$ cat src/rtl/seg_scan_mux.sv
`timescale 1ns/1ps
// seg_scan_mux
// Multiplexes four hex digits onto a shared 7-segment decoder. A prescaler
// sets the dwell time per digit. A 2-bit index walks the digits 0..3.
// Data captured with LOAD waits in a pending register. It is copied into
// the display register only at a frame boundary, so a frame never shows a
// mix of old and new digits.
//
// Optional build macro: LEADING_ZERO_BLANK_EN
//   When defined, leading digits 3..1 are blanked if they are zero and
//   carry no decimal point from that digit upward. Digit 0 is never blanked.
//
// Ports
//   clk      sole clock, rising edge
//   rst_n    asynchronous active-low reset
//   load     one-cycle strobe; captures data/dp_in
//   data     four hex digits; digit k = data[4k+3:4k]
//   dp_in    decimal-point request per digit, 1 = lit
//   an       digit enables, active-low, at most one low
//   x        nibble of the active digit (to the hex-to-segment decoder)
//   dp       decimal point of the active digit, active-low
//   blank    1 = current slot blanked
//   pend     1 = captured value waiting for the frame boundary
module seg_scan_mux #(
    parameter int CLK_DIV = 50000
) (
    input  logic        clk,
    input  logic        rst_n,
    input  logic        load,
    input  logic [15:0] data,
    input  logic [3:0]  dp_in,
    output logic [3:0]  an,
    output logic [3:0]  x,
    output logic        dp,
    output logic        blank,
    output logic        pend
);

    localparam int PW = $clog2(CLK_DIV);
    localparam logic [PW-1:0] PRESC_LAST = PW'(CLK_DIV - 1);

    logic [PW-1:0] presc;
    logic [1:0]    idx;
    logic [15:0]   disp_data;
    logic [3:0]    disp_dp;
    logic [15:0]   pend_data;
    logic [3:0]    pend_dp;
    logic          tick;
    logic          frame_end;
    logic          slot_blank;

    assign tick      = (presc == PRESC_LAST);
    assign frame_end = tick && (idx == 2'd3);

    // At a frame boundary a LOAD in the same cycle wins over an older pending
    // value and goes straight to the display. Outside a boundary, LOAD only
    // overwrites the pending slot.
    always_ff @(posedge clk or negedge rst_n) begin
        if (!rst_n) begin
            presc     <= '0;
            idx       <= 2'd0;
            disp_data <= 16'h0000;
            disp_dp   <= 4'h0;
            pend_data <= 16'h0000;
            pend_dp   <= 4'h0;
            pend      <= 1'b0;
        end else begin
            presc <= tick ? '0 : presc + 1'b1;
            if (tick) begin
                idx <= idx + 2'd1;
            end
            if (frame_end) begin
                if (load) begin
                    disp_data <= data;
                    disp_dp   <= dp_in;
                    pend      <= 1'b0;
                end else if (pend) begin
                    disp_data <= pend_data;
                    disp_dp   <= pend_dp;
                    pend      <= 1'b0;
                end
            end else if (load) begin
                pend_data <= data;
                pend_dp   <= dp_in;
                pend      <= 1'b1;
            end
        end
    end

`ifdef LEADING_ZERO_BLANK_EN
    logic [3:1] digit_empty;
    logic [3:1] tail_empty;

    // A digit is "empty" when its nibble is zero and its point is off. Digit k
    // blanks only if every digit from k up to 3 is empty.
    always_comb begin
        digit_empty = 3'b000;
        for (int k = 1; k < 4; k++) begin
            digit_empty[k] = (disp_data[4*k +: 4] == 4'h0) && !disp_dp[k];
        end
        tail_empty[3] = digit_empty[3];
        tail_empty[2] = digit_empty[2] && tail_empty[3];
        tail_empty[1] = digit_empty[1] && tail_empty[2];
    end

    always_comb begin
        case (idx)
            2'd1:    slot_blank = tail_empty[1];
            2'd2:    slot_blank = tail_empty[2];
            2'd3:    slot_blank = tail_empty[3];
            default: slot_blank = 1'b0;
        endcase
    end
`else
    assign slot_blank = 1'b0;
`endif

    // Pure decode of the registered index and display register. The outputs
    // therefore move on the same edge as the index.
    always_comb begin
        an    = 4'b1111;
        x     = 4'h0;
        dp    = 1'b1;
        blank = slot_blank;
        if (!slot_blank) begin
            an = ~(4'b0001 << idx);
            x  = disp_data[{idx, 2'b00} +: 4];
            dp = ~disp_dp[idx];
        end
    end

endmodule

$ cat config.mk
export PLATFORM = ihp-sg13g2
export DESIGN_NAME = seg_scan_mux
export DESIGN_NICKNAME = d
export VERILOG_FILES = /design/src/rtl/seg_scan_mux.sv
export SDC_FILE = /design/constraint.sdc
export NUM_CORES = 1
export LEC_CHECK = 0
export BUFFER_PORTS_ARGS = -buffer_cell sg13g2_buf_2
export CAP_MARGIN = 10
export CORE_MARGIN = 25
export CORE_UTILIZATION = 38
export CTS_BUF_LIST = sg13g2_buf_4 sg13g2_buf_8
export CTS_CLUSTER_DIAMETER = 50
export CTS_CLUSTER_SIZE = 7
export DETAILED_ROUTE_END_ITERATION = 8
export PLACE_DENSITY = 0.58
export SETUP_SLACK_MARGIN = 0.15
export SLEW_MARGIN = 20
export SYNTH_ARGS = -nofsm -noshare
export SYNTH_HDL_FRONTEND = slang
export SYNTH_SLANG_ARGS = --single-unit
$ cat constraint.sdc
create_clock -name clk -period 2.85 [get_ports clk]
set_input_delay 0.285 -clock clk [delete_from_list [all_inputs] [get_ports clk]]
set_output_delay 0.285 -clock clk [all_outputs]
set_load 0.02 [all_outputs]
==> results of run 1 <==
## stage by stage
step                      hold WS [ns]  area [µm²]  utilization (%)  std cells  worst slack, ns
final                            0.184        6410             43.5        379            0.864
after global routing             0.174        6410             43.5        379            0.707
after CTS                        0.180        6410             43.5        379            0.883
after detailed placement         0.286        5990             40.6        357            0.894
after global placement           0.284        5990             40.6        357             1.00
after floorplan                  0.269        5720                -        319             1.59
## power breakdown
group          switching (mW)  internal, mW  total, mW
sequential             0.0120          1.14       1.15
combinational          0.0495        0.0461     0.0956
clock                   0.246         0.427      0.674
total                   0.307          1.62       1.92
## sequential cells by signal, indices dropped and copies added, names as in the netlist
register and count:
idx 2, disp_data 16, presc 16, pend_dp 4
disp_dp 4, pend_data 16, pend 1
## per-layer routing
metal	routed length, µm	vias to the layer above
Metal4	132	0
Metal5	0	-
Metal2	5600	1109
Metal3	4940	32
Metal1	-	1280
## Yosys cell counts (all sizes together) (5+ instances only)
library cell and n:
mux2 20, o21ai 20, mux4 5, nand2b 42
dfrbpq 59, and2 21, xor2 6, nor2 10
inv 6, nand2 26, xnor2 11, nand4 45
buf 26
## layout make-up
type                            instances  share of cell area (%)
Clock buffer                           17                    6.11
Timing Repair Buffer                   64                    8.15
Clock inverter                          5                   0.424
Sequential cell                        59                    45.1
Tie cell                                1                   0.113
Multi-Input combinational cell        227                    39.6
Inverter                                6                   0.509
## cell usage in the layout, fill, tap and decap left out, types with 5 or more instances in the layout
cell type / n
mux4_1: 5
buf_8: 16
xor2_1: 6
xnor2_1: 11
nand2b_1: 42
mux2_1: 20
nor2_1: 10
o21ai_1: 20
and2_1: 21
buf_1: 32
nand4_1: 45
dfrbpq_1: 59
nand2_1: 26
buf_2: 32
inv_1: 11
## worst max path at each step
| stage | cells after the start | slack [ns] | endpoint |
|---|---|---|---|
| final | 5 | 0.86 | disp_data[5] |
| after global routing | 5 | 0.71 | disp_data[5] |
| after CTS | 5 | 0.88 | disp_data[5] |
| after detailed placement | 5 | 0.89 | disp_data[5] |
| after global placement | 5 | 1.00 | disp_data[9] |
| after floorplan | 7 | 1.59 | disp_data[0] |
## cell families (layout without fill, tap and decap cells)
kind of cell / Yosys count / in the layout / share of synthesized area [%]
and+or+nand+nor: 164 / 164 / 27.1
DFF: 59 / 59 / 50.5
buffers and inverters: 32 / 92 / 4.89
muxes: 25 / 25 / 9.68
AOI/OAI and AO/OA: 21 / 21 / 3.33
xor gates and xnor gates: 17 / 17 / 4.31
other: 1 / 1 / 0.127
==> flow_summary.html, run 1 <==
<table>
<tr><th>Metric</th><th>Value</th></tr>
<tr><th colspan="2">Floorplan</th></tr>
<tr><td>Floorplan core area</td><td>approximately 15000 µm²</td></tr>
<tr><td>Total number of tap cells</td><td>0</td></tr>
<tr><td>Die Area</td><td>between 20000 and 30000 µm²</td></tr>
<tr><td>Total number of placement rows</td><td>32</td></tr>
<tr><td>DIE HEIGHT</td><td>roughly 170 µm</td></tr>
<tr><td>DIE WIDTH</td><td>about 170 µm</td></tr>
<tr><td>Initial Util</td><td>between 30% and 40%</td></tr>
<tr><td>Boundary pin count</td><td>34</td></tr>
<tr><th colspan="2">Clock tree</th></tr>
<tr><td>Clock transition time at the flip-flop clock pins of the worst setup and hold paths</td><td>0.03 ns</td></tr>
<tr><td>H-tree levels</td><td>4</td></tr>
<tr><td>Worst-case clock buffer depth</td><td>2</td></tr>
<tr><td>Number of sinks driven by the clock tree</td><td>59</td></tr>
<tr><td>Num CTS Buffers</td><td>17</td></tr>
<tr><td>Setup Fix Bufs, Post-CTS</td><td>0</td></tr>
<tr><td>Hold-fix buffers, CTS</td><td>0</td></tr>
<tr><td>Clock insertion delay at the later pin of the skew report</td><td>approximately 0.33 ns</td></tr>
<tr><td>CTS resizes</td><td>0</td></tr>
<tr><td>Clock tree from TritonCTS</td><td>done</td></tr>
<tr><td>Buffer cell driving the clock tree root</td><td>buf_4</td></tr>
<tr><th colspan="2">Global route</th></tr>
<tr><td>Metal2 Track Usage GR</td><td>12.7%</td></tr>
<tr><td>Leftover overflow at the end of global routing</td><td>0</td></tr>
<tr><td>Metal3 track utilization from global routing</td><td>8.42%</td></tr>
<tr><td>Vias in the first global route</td><td>between 2k and 3k</td></tr>
<tr><td>Antenna violations before repair</td><td>0</td></tr>
<tr><td>Global-route wire length before repair</td><td>16900 µm</td></tr>
<tr><td>Most used routing layer</td><td>Metal2</td></tr>
<tr><td>GRT Resource Usage Total</td><td>approximately 5.2%</td></tr>
<tr><td>Largest net degree at the start of global routing</td><td>17</td></tr>
<tr><td>Metal4 Track Usage GR</td><td>0%</td></tr>
<tr><th colspan="2">Synthesis</th></tr>
<tr><td>Total standard cell area after synthesis</td><td>around 5700 µm²</td></tr>
<tr><td>Main synth FF type</td><td>dfrbpq_1</td></tr>
<tr><td>Total number of yosys warnings</td><td>1</td></tr>
<tr><td>Sequential area share after synthesis</td><td>a little over 50%</td></tr>
<tr><td>Yosys top cell by area</td><td>dfrbpq_1</td></tr>
<tr><td>Net count after synthesis</td><td>about 340</td></tr>
<tr><td>Area share of the largest cell type after synthesis</td><td>between 50 and 60%</td></tr>
<tr><td>Mean instance size in the synthesized netlist</td><td>~18 µm²</td></tr>
<tr><td>Flop and latch count out of synthesis</td><td>between 50 and 60</td></tr>
<tr><td>Distinct cell type count of the synthesized netlist</td><td>27</td></tr>
<tr><td>Cell types occupying the most area after synthesis</td><td>dfrbpq_1 51%, nand4_1 8.6%, nand2b_1 6.7%, mux2_1 6.3%, mux4_1 3.3%</td></tr>
<tr><td>Post-Syn Instances</td><td>about 320</td></tr>
<tr><th colspan="2">Timing</th></tr>
<tr><td>Remaining max-slew budget at the tightest pin</td><td>between 70 and 80%</td></tr>
<tr><td>RSZ-0062 raised after global routing</td><td>false</td></tr>
<tr><td>Period utilisation layout</td><td>a little over two thirds</td></tr>
<tr><td>Max-fanout violation count</td><td>1</td></tr>
<tr><td>Count of pins over their slew limit</td><td>0</td></tr>
<tr><td>Maximum clock skew at final layout</td><td>between 0.003 and 0.004 ns</td></tr>
<tr><td>Maximum frequency from static timing analysis</td><td>~500 MHz</td></tr>
<tr><td>Transition time at the pin with the least slew margin</td><td>between 0.7 and 0.8 ns</td></tr>
<tr><td>Number of endpoints failing setup at the final stage</td><td>0</td></tr>
<tr><td>Count of endpoints failing hold in the final timing report</td><td>0</td></tr>
<tr><td>Setup TNS Final</td><td>0 ns</td></tr>
<tr><td>Time the worst path needs with I/O delays and setup</td><td>1.99 ns</td></tr>
<tr><th colspan="2">Critical path</th></tr>
<tr><td>Origin of the worst setup path</td><td>presc[6]</td></tr>
<tr><td>Data required time at the worst endpoint</td><td>3.06 ns</td></tr>
<tr><td>Worst flop-to-flop path startpoint</td><td>presc[6]</td></tr>
<tr><td>Arrival time reported for the critical path endpoint</td><td>roughly 2.2 ns</td></tr>
<tr><td>Logic depth of the worst register-to-register path</td><td>5</td></tr>
<tr><td>Slowest Stage Delay on Critical Path</td><td>roughly 0.54 ns</td></tr>
<tr><td>Sort of element at the end of the critical path</td><td>flip-flop</td></tr>
<tr><td>Cell Chain, Critical Path</td><td>nor2b_1 &gt; nand4_1 &gt; nor4_2 &gt; buf_1 &gt; mux2_1</td></tr>
<tr><td>Critical Setup Path Class</td><td>reg2reg</td></tr>
<tr><td>CP Launch Type</td><td>flip-flop</td></tr>
<tr><td>Kind of cell adding the most delay to the critical path</td><td>simple AND/OR/NAND/NOR gates</td></tr>
<tr><td>R2r setup slk</td><td>around 0.86 ns</td></tr>
<tr><td>Cell with the biggest individual delay on the critical path</td><td>nor4_2</td></tr>
<tr><td>Crit Path Max Fanout</td><td>8</td></tr>
<tr><td>Endpoint of the lowest-slack register-to-register path</td><td>disp_data[5]</td></tr>
<tr><td>Worst Path Buf+Inv</td><td>1</td></tr>
<tr><th colspan="2">Final layout</th></tr>
<tr><td>Number of fill cells in the layout</td><td>approximately 900</td></tr>
<tr><td>Layout-stage area growth over the synthesis result</td><td>12.2%</td></tr>
<tr><td>Sequential cell area</td><td>about 2900 µm²</td></tr>
<tr><td>Number of nets in the finished design</td><td>between 300 and 400</td></tr>
<tr><td>Area of the multi-input gates</td><td>~2500 µm²</td></tr>
<tr><td>Ant. Diodes</td><td>0</td></tr>
<tr><td>Fraction of final layout cells with drive strength greater than 1</td><td>between 10% and 20%</td></tr>
<tr><th colspan="2">Route</th></tr>
<tr><td>Post-route DRC violation count</td><td>0</td></tr>
<tr><td>Total Wirelength</td><td>10700 µm</td></tr>
<tr><td>Wire length per cell</td><td>between 20 and 30 µm</td></tr>
<tr><td>First-pass iteration count of the detailed router</td><td>4</td></tr>
<tr><td>Via-per-instance ratio</td><td>6.39</td></tr>
<tr><td>Detailed-route via count</td><td>~2.4k</td></tr>
<tr><td>Number of DRC markers after the initial detailed-route iteration</td><td>127</td></tr>
<tr><td>Final antenna-violating net count</td><td>0</td></tr>
<tr><th colspan="2">Placed design</th></tr>
<tr><td>Final HPWL DP</td><td>between 7000 and 8000 µm</td></tr>
<tr><td>Buffers added on ports</td><td>32</td></tr>
<tr><td>Weighted congestion reported at the end of routability-driven placement</td><td>between 0.4 and 0.5</td></tr>
<tr><th colspan="2">Outcome</th></tr>
<tr><td>Run status</td><td>finished, violations left</td></tr>
<tr><td>Failing checks</td><td>max-fanout violations</td></tr>
<tr><th colspan="2">Job</th></tr>
<tr><td>Max Cap Viol</td><td>0</td></tr>
<tr><th colspan="2">Power and ir drop</th></tr>
<tr><td>Total power per unit cell area</td><td>approximately 300 nW/µm²</td></tr>
<tr><td>Total Power</td><td>1.92 mW</td></tr>
<tr><td>Leakage power total</td><td>~550 nW</td></tr>
<tr><td>Maximum VDD drop</td><td>between 2 and 3 mV</td></tr>
<tr><th colspan="2">Min path</th></tr>
<tr><td>Worst min path class</td><td>in2async</td></tr>
</table>
No activity file was read; power rests on OpenSTA's default activity.
==> run 2, diff against run 1 <==
--- a/config.mk
+++ b/config.mk
@@ -5,6 +5,7 @@
 export SDC_FILE = /design/constraint.sdc
 export NUM_CORES = 1
 export LEC_CHECK = 0
+export ABC_AREA = 1
 export BUFFER_PORTS_ARGS = -buffer_cell sg13g2_buf_2
 export CAP_MARGIN = 10
 export CORE_MARGIN = 25
@@ -13,7 +14,7 @@
 export CTS_CLUSTER_DIAMETER = 50
 export CTS_CLUSTER_SIZE = 7
 export DETAILED_ROUTE_END_ITERATION = 8
-export PLACE_DENSITY = 0.58
+export PLACE_DENSITY = 0.62
 export SETUP_SLACK_MARGIN = 0.15
 export SLEW_MARGIN = 20
 export SYNTH_ARGS = -nofsm -noshare
==> constraint.sdc (replaced) <==
create_clock -name clk -period 1.6 [get_ports clk]
set_input_delay 0.16 -clock clk [delete_from_list [all_inputs] [get_ports clk]]
set_output_delay 0.16 -clock clk [all_outputs]
set_load 0.02 [all_outputs]
==> run 2 against run 1 <==
  * The run still ends with max-fanout violations unresolved
  * Via count fell by 17%
  * Flip-flop and latch count unchanged
  * Power grew 75%
  * Global-route usage fell by 0.63 points
  * Combinational power rose by 51%
  * Largest power group unchanged
  * Hold slack worse by 0.15 ns
  * Core utilization grew 4.4 points
  * Non-clock buffer count rose by 15
  * Largest cell class unchanged
  * Area after synthesis is 14% lower
  * Critical path depth increased by 3
  * Register-to-register slack got worse by 0.62 ns
  * Sequential power rose by 77%
  * Highest routed layer unchanged
==> flow_summary.html, run 2 <==
<table>
<tr><th>Metric</th><th>Value</th></tr>
<tr><th colspan="2">Placed design</th></tr>
<tr><td>Final HPWL DP</td><td>6290 µm (-20%)</td></tr>
<tr><td>Placement-stage worst setup slack</td><td>0.129 ns (-0.765 ns)</td></tr>
<tr><td>Weighted congestion reported at the end of routability-driven placement</td><td>0.475 (+1.9%)</td></tr>
<tr><td>Buffers added on ports</td><td>32 (unchanged)</td></tr>
<tr><th colspan="2">Critical path</th></tr>
<tr><td>Data required time at the worst endpoint</td><td>1.81 ns (-1.25 ns)</td></tr>
<tr><td>Cell repeated most along the worst path</td><td>nand3_1</td></tr>
<tr><td>Kind of cell adding the most delay to the critical path</td><td>buffers and inverters</td></tr>
<tr><td>Worst Path Buf+Inv</td><td>3 (+2)</td></tr>
<tr><td>Critical Setup Path Class</td><td>reg2reg</td></tr>
<tr><td>Arrival time reported for the critical path endpoint</td><td>1.56 ns (-0.64 ns)</td></tr>
<tr><td>Cell with the biggest individual delay on the critical path</td><td>dfrbpq_1</td></tr>
<tr><td>Sort of element at the end of the critical path</td><td>flip-flop</td></tr>
<tr><td>Worst flop-to-flop path startpoint</td><td>presc[7]</td></tr>
<tr><td>CP Launch Type</td><td>flip-flop</td></tr>
<tr><td>Origin of the worst setup path</td><td>presc[7]</td></tr>
<tr><td>Cell Chain, Critical Path</td><td>inv_1 &gt; nand3_1 &gt; nor4_2 &gt; nand3_1 &gt; o21ai_1 &gt; buf_4 &gt; buf_1 &gt; mux2_1</td></tr>
<tr><td>Slowest Stage Delay on Critical Path</td><td>0.20 ns (-0.34 ns)</td></tr>
<tr><td>Crit Path Max Fanout</td><td>5 (-3)</td></tr>
<tr><th colspan="2">Synthesis</th></tr>
<tr><td>Distinct cell type count of the synthesized netlist</td><td>22 (-19%)</td></tr>
<tr><td>Synthesized-area fraction occupied by and/or/nand/nor cells</td><td>16.1% (-11 points)</td></tr>
<tr><td>Total standard cell area after synthesis</td><td>4890 µm² (-14%)</td></tr>
<tr><td>Flop and latch count out of synthesis</td><td>59 (unchanged)</td></tr>
<tr><td>Net count after synthesis</td><td>291 (-15%)</td></tr>
<tr><td>Proportion of synthesized area in mux cells</td><td>7.42% (-2.3 points)</td></tr>
<tr><td>Sequential area share after synthesis</td><td>59.1% (+8.6 points)</td></tr>
<tr><td>Share of the synthesized area in compound gates (AO/OA/AOI/OAI)</td><td>11.1% (+7.8 points)</td></tr>
<tr><td>Mean instance size in the synthesized netlist</td><td>18.2 µm² (+1.8%)</td></tr>
<tr><td>Most frequently used cell type in the post-synthesis netlist</td><td>dfrbpq_1</td></tr>
<tr><td>Area share of the largest cell type after synthesis</td><td>59.1% (+8.6 points)</td></tr>
<tr><td>Cell types occupying the most area after synthesis</td><td>dfrbpq_1 59%, mux2_1 7.4%, o21ai_1 5.2%, nand2_1 5.0%, a21oi_1 3.9%</td></tr>
<tr><td>Main synth FF type</td><td>dfrbpq_1</td></tr>
<tr><td>Post-Syn Instances</td><td>268 (-16%)</td></tr>
<tr><td>Yosys top cell by area</td><td>dfrbpq_1</td></tr>
<tr><td>Most frequent cells after synthesis</td><td>59 x dfrbpq_1, 34 x nand2_1, 28 x o21ai_1, 21 x a21oi_1, 21 x nor2b_1</td></tr>
<tr><td>Total number of yosys warnings</td><td>1 (unchanged)</td></tr>
<tr><td>Main combinational cell family by area after synthesis</td><td>simple AND/OR/NAND/NOR gates</td></tr>
<tr><td>Share of the synthesized netlist area taken by xor and xnor gates</td><td>2.08% (-2.2 points)</td></tr>
<tr><th colspan="2">Timing</th></tr>
<tr><td>Max-fanout violation count</td><td>1 (unchanged)</td></tr>
<tr><td>Period utilisation layout</td><td>84.6% (+15 points)</td></tr>
<tr><td>Transition time at the pin with the least slew margin</td><td>0.267 ns (-0.473 ns)</td></tr>
<tr><td>Remaining max-slew budget at the tightest pin</td><td>89.3% (+19 points)</td></tr>
<tr><td>Maximum frequency from static timing analysis</td><td>739 MHz (+47%)</td></tr>
<tr><td>Setup TNS Final</td><td>0 ns (unchanged)</td></tr>
<tr><td>Time the worst path needs with I/O delays and setup</td><td>1.35 ns (-0.632 ns)</td></tr>
<tr><td>RSZ-0062 raised after global routing</td><td>true</td></tr>
<tr><td>Number of endpoints failing setup at the final stage</td><td>0 (unchanged)</td></tr>
<tr><td>Maximum clock skew at final layout</td><td>0.00756 ns (+0.00365 ns)</td></tr>
<tr><td>Count of pins over their slew limit</td><td>0 (unchanged)</td></tr>
<tr><td>Count of endpoints failing hold in the final timing report</td><td>0 (unchanged)</td></tr>
<tr><td>Minimum setup slack in the final design</td><td>0.246 ns (-0.618 ns)</td></tr>
<tr><th colspan="2">Clock tree</th></tr>
<tr><td>H-tree levels</td><td>4 (unchanged)</td></tr>
<tr><td>Clock tree from TritonCTS</td><td>done</td></tr>
<tr><td>Num CTS Buffers</td><td>17 (unchanged)</td></tr>
<tr><td>Clock transition time at the flip-flop clock pins of the worst setup and hold paths</td><td>0.03 ns (about the same)</td></tr>
<tr><td>Clock insertion delay at the later pin of the skew report</td><td>0.33 ns (about the same)</td></tr>
<tr><td>Worst-case clock buffer depth</td><td>2 (unchanged)</td></tr>
<tr><td>Number of sinks driven by the clock tree</td><td>59 (unchanged)</td></tr>
<tr><td>Buffer cell driving the clock tree root</td><td>buf_4</td></tr>
<tr><th colspan="2">Floorplan</th></tr>
<tr><td>DIE WIDTH</td><td>163 µm (-5.4%)</td></tr>
<tr><td>Total number of placement rows</td><td>29 (-9.4%)</td></tr>
<tr><td>Initial Util</td><td>39.5% (+0.77 points)</td></tr>
<tr><td>Die Area</td><td>26700 µm² (-10%)</td></tr>
<tr><td>Floorplan core area</td><td>12400 µm² (-16%)</td></tr>
<tr><td>Boundary pin count</td><td>34 (unchanged)</td></tr>
<tr><td>DIE HEIGHT</td><td>163 µm (-5.4%)</td></tr>
<tr><td>Total number of tap cells</td><td>0 (unchanged)</td></tr>
<tr><th colspan="2">Min path</th></tr>
<tr><td>Hold path start</td><td>data[7]</td></tr>
<tr><td>Worst min path class</td><td>in2reg</td></tr>
<tr><th colspan="2">Route</th></tr>
<tr><td>Final antenna-violating net count</td><td>0 (unchanged)</td></tr>
<tr><td>Number of DRC markers after the initial detailed-route iteration</td><td>63 (-50%)</td></tr>
<tr><td>Detailed-route via count</td><td>2004 (-17%)</td></tr>
<tr><td>Post-route DRC violation count</td><td>0 (unchanged)</td></tr>
<tr><td>Via-per-instance ratio</td><td>5.63 (-12%)</td></tr>
<tr><td>Total Wirelength</td><td>8300 µm (-22%)</td></tr>
<tr><td>Wire length per cell</td><td>23.3 µm (-17%)</td></tr>
<tr><td>First-pass iteration count of the detailed router</td><td>4 (unchanged)</td></tr>
<tr><th colspan="2">Job</th></tr>
<tr><td>Max Cap Viol</td><td>0 (unchanged)</td></tr>
<tr><th colspan="2">Final layout</th></tr>
<tr><td>Fraction of final layout cells with drive strength greater than 1</td><td>19.1% (+5.6 points)</td></tr>
<tr><td>Largest registers</td><td>disp_data (16), pend_data (16), presc (16)</td></tr>
<tr><td>Leading cell type in the layout, fill and taps excluded</td><td>dfrbpq_1</td></tr>
<tr><td>Ant. Diodes</td><td>0 (unchanged)</td></tr>
<tr><td>Number of nets in the finished design</td><td>376 (-5.8%)</td></tr>
<tr><td>Layout-stage area growth over the synthesis result</td><td>21.2%</td></tr>
<tr><td>Commonest cells after routing, fill and taps aside</td><td>58 x dfrbpq_1, 37 x buf_1, 34 x nand2_1, 34 x buf_2, 28 x o21ai_1</td></tr>
<tr><td>Number of fill cells in the layout</td><td>746 (-16%)</td></tr>
<tr><th colspan="2">Power and ir drop</th></tr>
<tr><td>Maximum VDD drop</td><td>9.05 mV (+210%)</td></tr>
<tr><td>Leakage power total</td><td>432 nW (-22%)</td></tr>
<tr><td>Total power per unit cell area</td><td>567 nW/µm² (+89%)</td></tr>
<tr><th colspan="2">Outcome</th></tr>
<tr><td>Run status</td><td>finished, violations left</td></tr>
<tr><td>Failing checks</td><td>max-fanout violations</td></tr>
<tr><th colspan="2">Global route</th></tr>
<tr><td>Largest net degree at the start of global routing</td><td>17 (unchanged)</td></tr>
<tr><td>Antenna violations before repair</td><td>0 (unchanged)</td></tr>
<tr><td>Vias in the first global route</td><td>2135 (-17%)</td></tr>
<tr><td>Global-route wire length before repair</td><td>13300 µm (-21%)</td></tr>
<tr><td>GRT Resource Usage Total</td><td>4.53% (-0.63 points)</td></tr>
<tr><td>Leftover overflow at the end of global routing</td><td>0 (unchanged)</td></tr>
</table>
[run 2: cell types whose count changed in the layout (fill, tap and decap cells not counted), sizes merged, moves of 4 or more]
| cell | delta |
|---|---|
| mux4 | -5 |
| nor3 | +4 |
| nor2b | +20 |
| buf | +14 |
| nand2b | -41 |
| nand4 | -43 |
| nand2 | +10 |
| xnor2 | -7 |
| o21ai | +8 |
| inv | +13 |
| and2 | -19 |
| a22oi | +9 |
| a21oi | +20 |
[run 2: cells by family after synthesis]
kind of cell / after synthesis
simple gates: 91
flops: 59
compound gates: 58
buf+inv: 32
mux: 20
xor+xnor: 7
other cells: 1
[run 2: cell type report]
| class | instances | area, µm² | share of cell area (%) |
|---|---|---|---|
| inverter | 19 | 103 | 1.75 |
| clock inverter | 5 | 27.2 | 0.459 |
| clock buffer | 17 | 392 | 6.61 |
| tie | 1 | 7.26 | 0.122 |
| timing repair buffer | 79 | 695 | 11.7 |
| sequential | 59 | 2890 | 48.8 |
| multi-input combinational | 176 | 1810 | 30.5 |
[run 2: through the flow]
| step | hold WS, ns | std cells | util, % | power, mW | cell area (µm²) |
|---|---|---|---|---|---|
| 2_1_floorplan | 0.257 | 268 | - | 2.13 | 4890 |
| 3_3_place_gp | 0.268 | 318 | 43.3 | 2.20 | 5350 |
| 3_5_place_dp | 0.273 | 318 | 43.3 | 2.20 | 5350 |
| 4_1_cts | 0.00780 | 344 | 46.9 | 3.38 | 5800 |
| 5_1_grt | 0.00369 | 356 | 47.9 | 3.48 | 5930 |
| 6_report | 0.0301 | 356 | 47.9 | 3.36 | 5930 |
[run 2: per-layer routing]
metal	track usage (%)	vias up	routed length (µm)
Metal5	0	-	0
Metal4	0	0	105
Metal3	8.06	20	4030
Metal2	10.3	863	4160
Metal1	-	1121	-
[run 2: timing repair]
action / CTS / global route
hold buffers: 0 / 1
pin swaps: 1 / 8
hold endpoints to repair: 0 / 2
setup buffers: 4 / 11
resized for setup: 0 / 6
setup endpoints to repair: 1 / 37
[run 2: worst reg2reg max path, stage delays in order, from the launching register on]
cell      delay, ns
dfrbpq_1       0.20
inv_1          0.08
nand3_1        0.10
nor4_2         0.11
nand3_1        0.13
o21ai_1        0.16
buf_4          0.14
buf_1          0.13
mux2_1         0.19
[run 2: final timing paths]
| path | endpoint | slack (ns) | depth (start not counted) |
|---|---|---|---|
| worst max-delay path | pend_data[4] | 0.25 | 8 |
| worst min-delay path | pend_data[7] | 0.03 | 2 |
| worst max register to register | pend_data[4] | 0.25 | 8 |
| worst min register to register | presc[1] | 0.28 | 1 |
| max in group asynchronous | presc[7] | 0.69 | 4 |
| min in group asynchronous | pend_data[5] | 0.39 | 2 |
[run 2: report_power, final]
group          internal, mW  switching [mW]
Combinational        0.0764          0.0674
Sequential             2.02          0.0144
Clock                 0.760           0.415
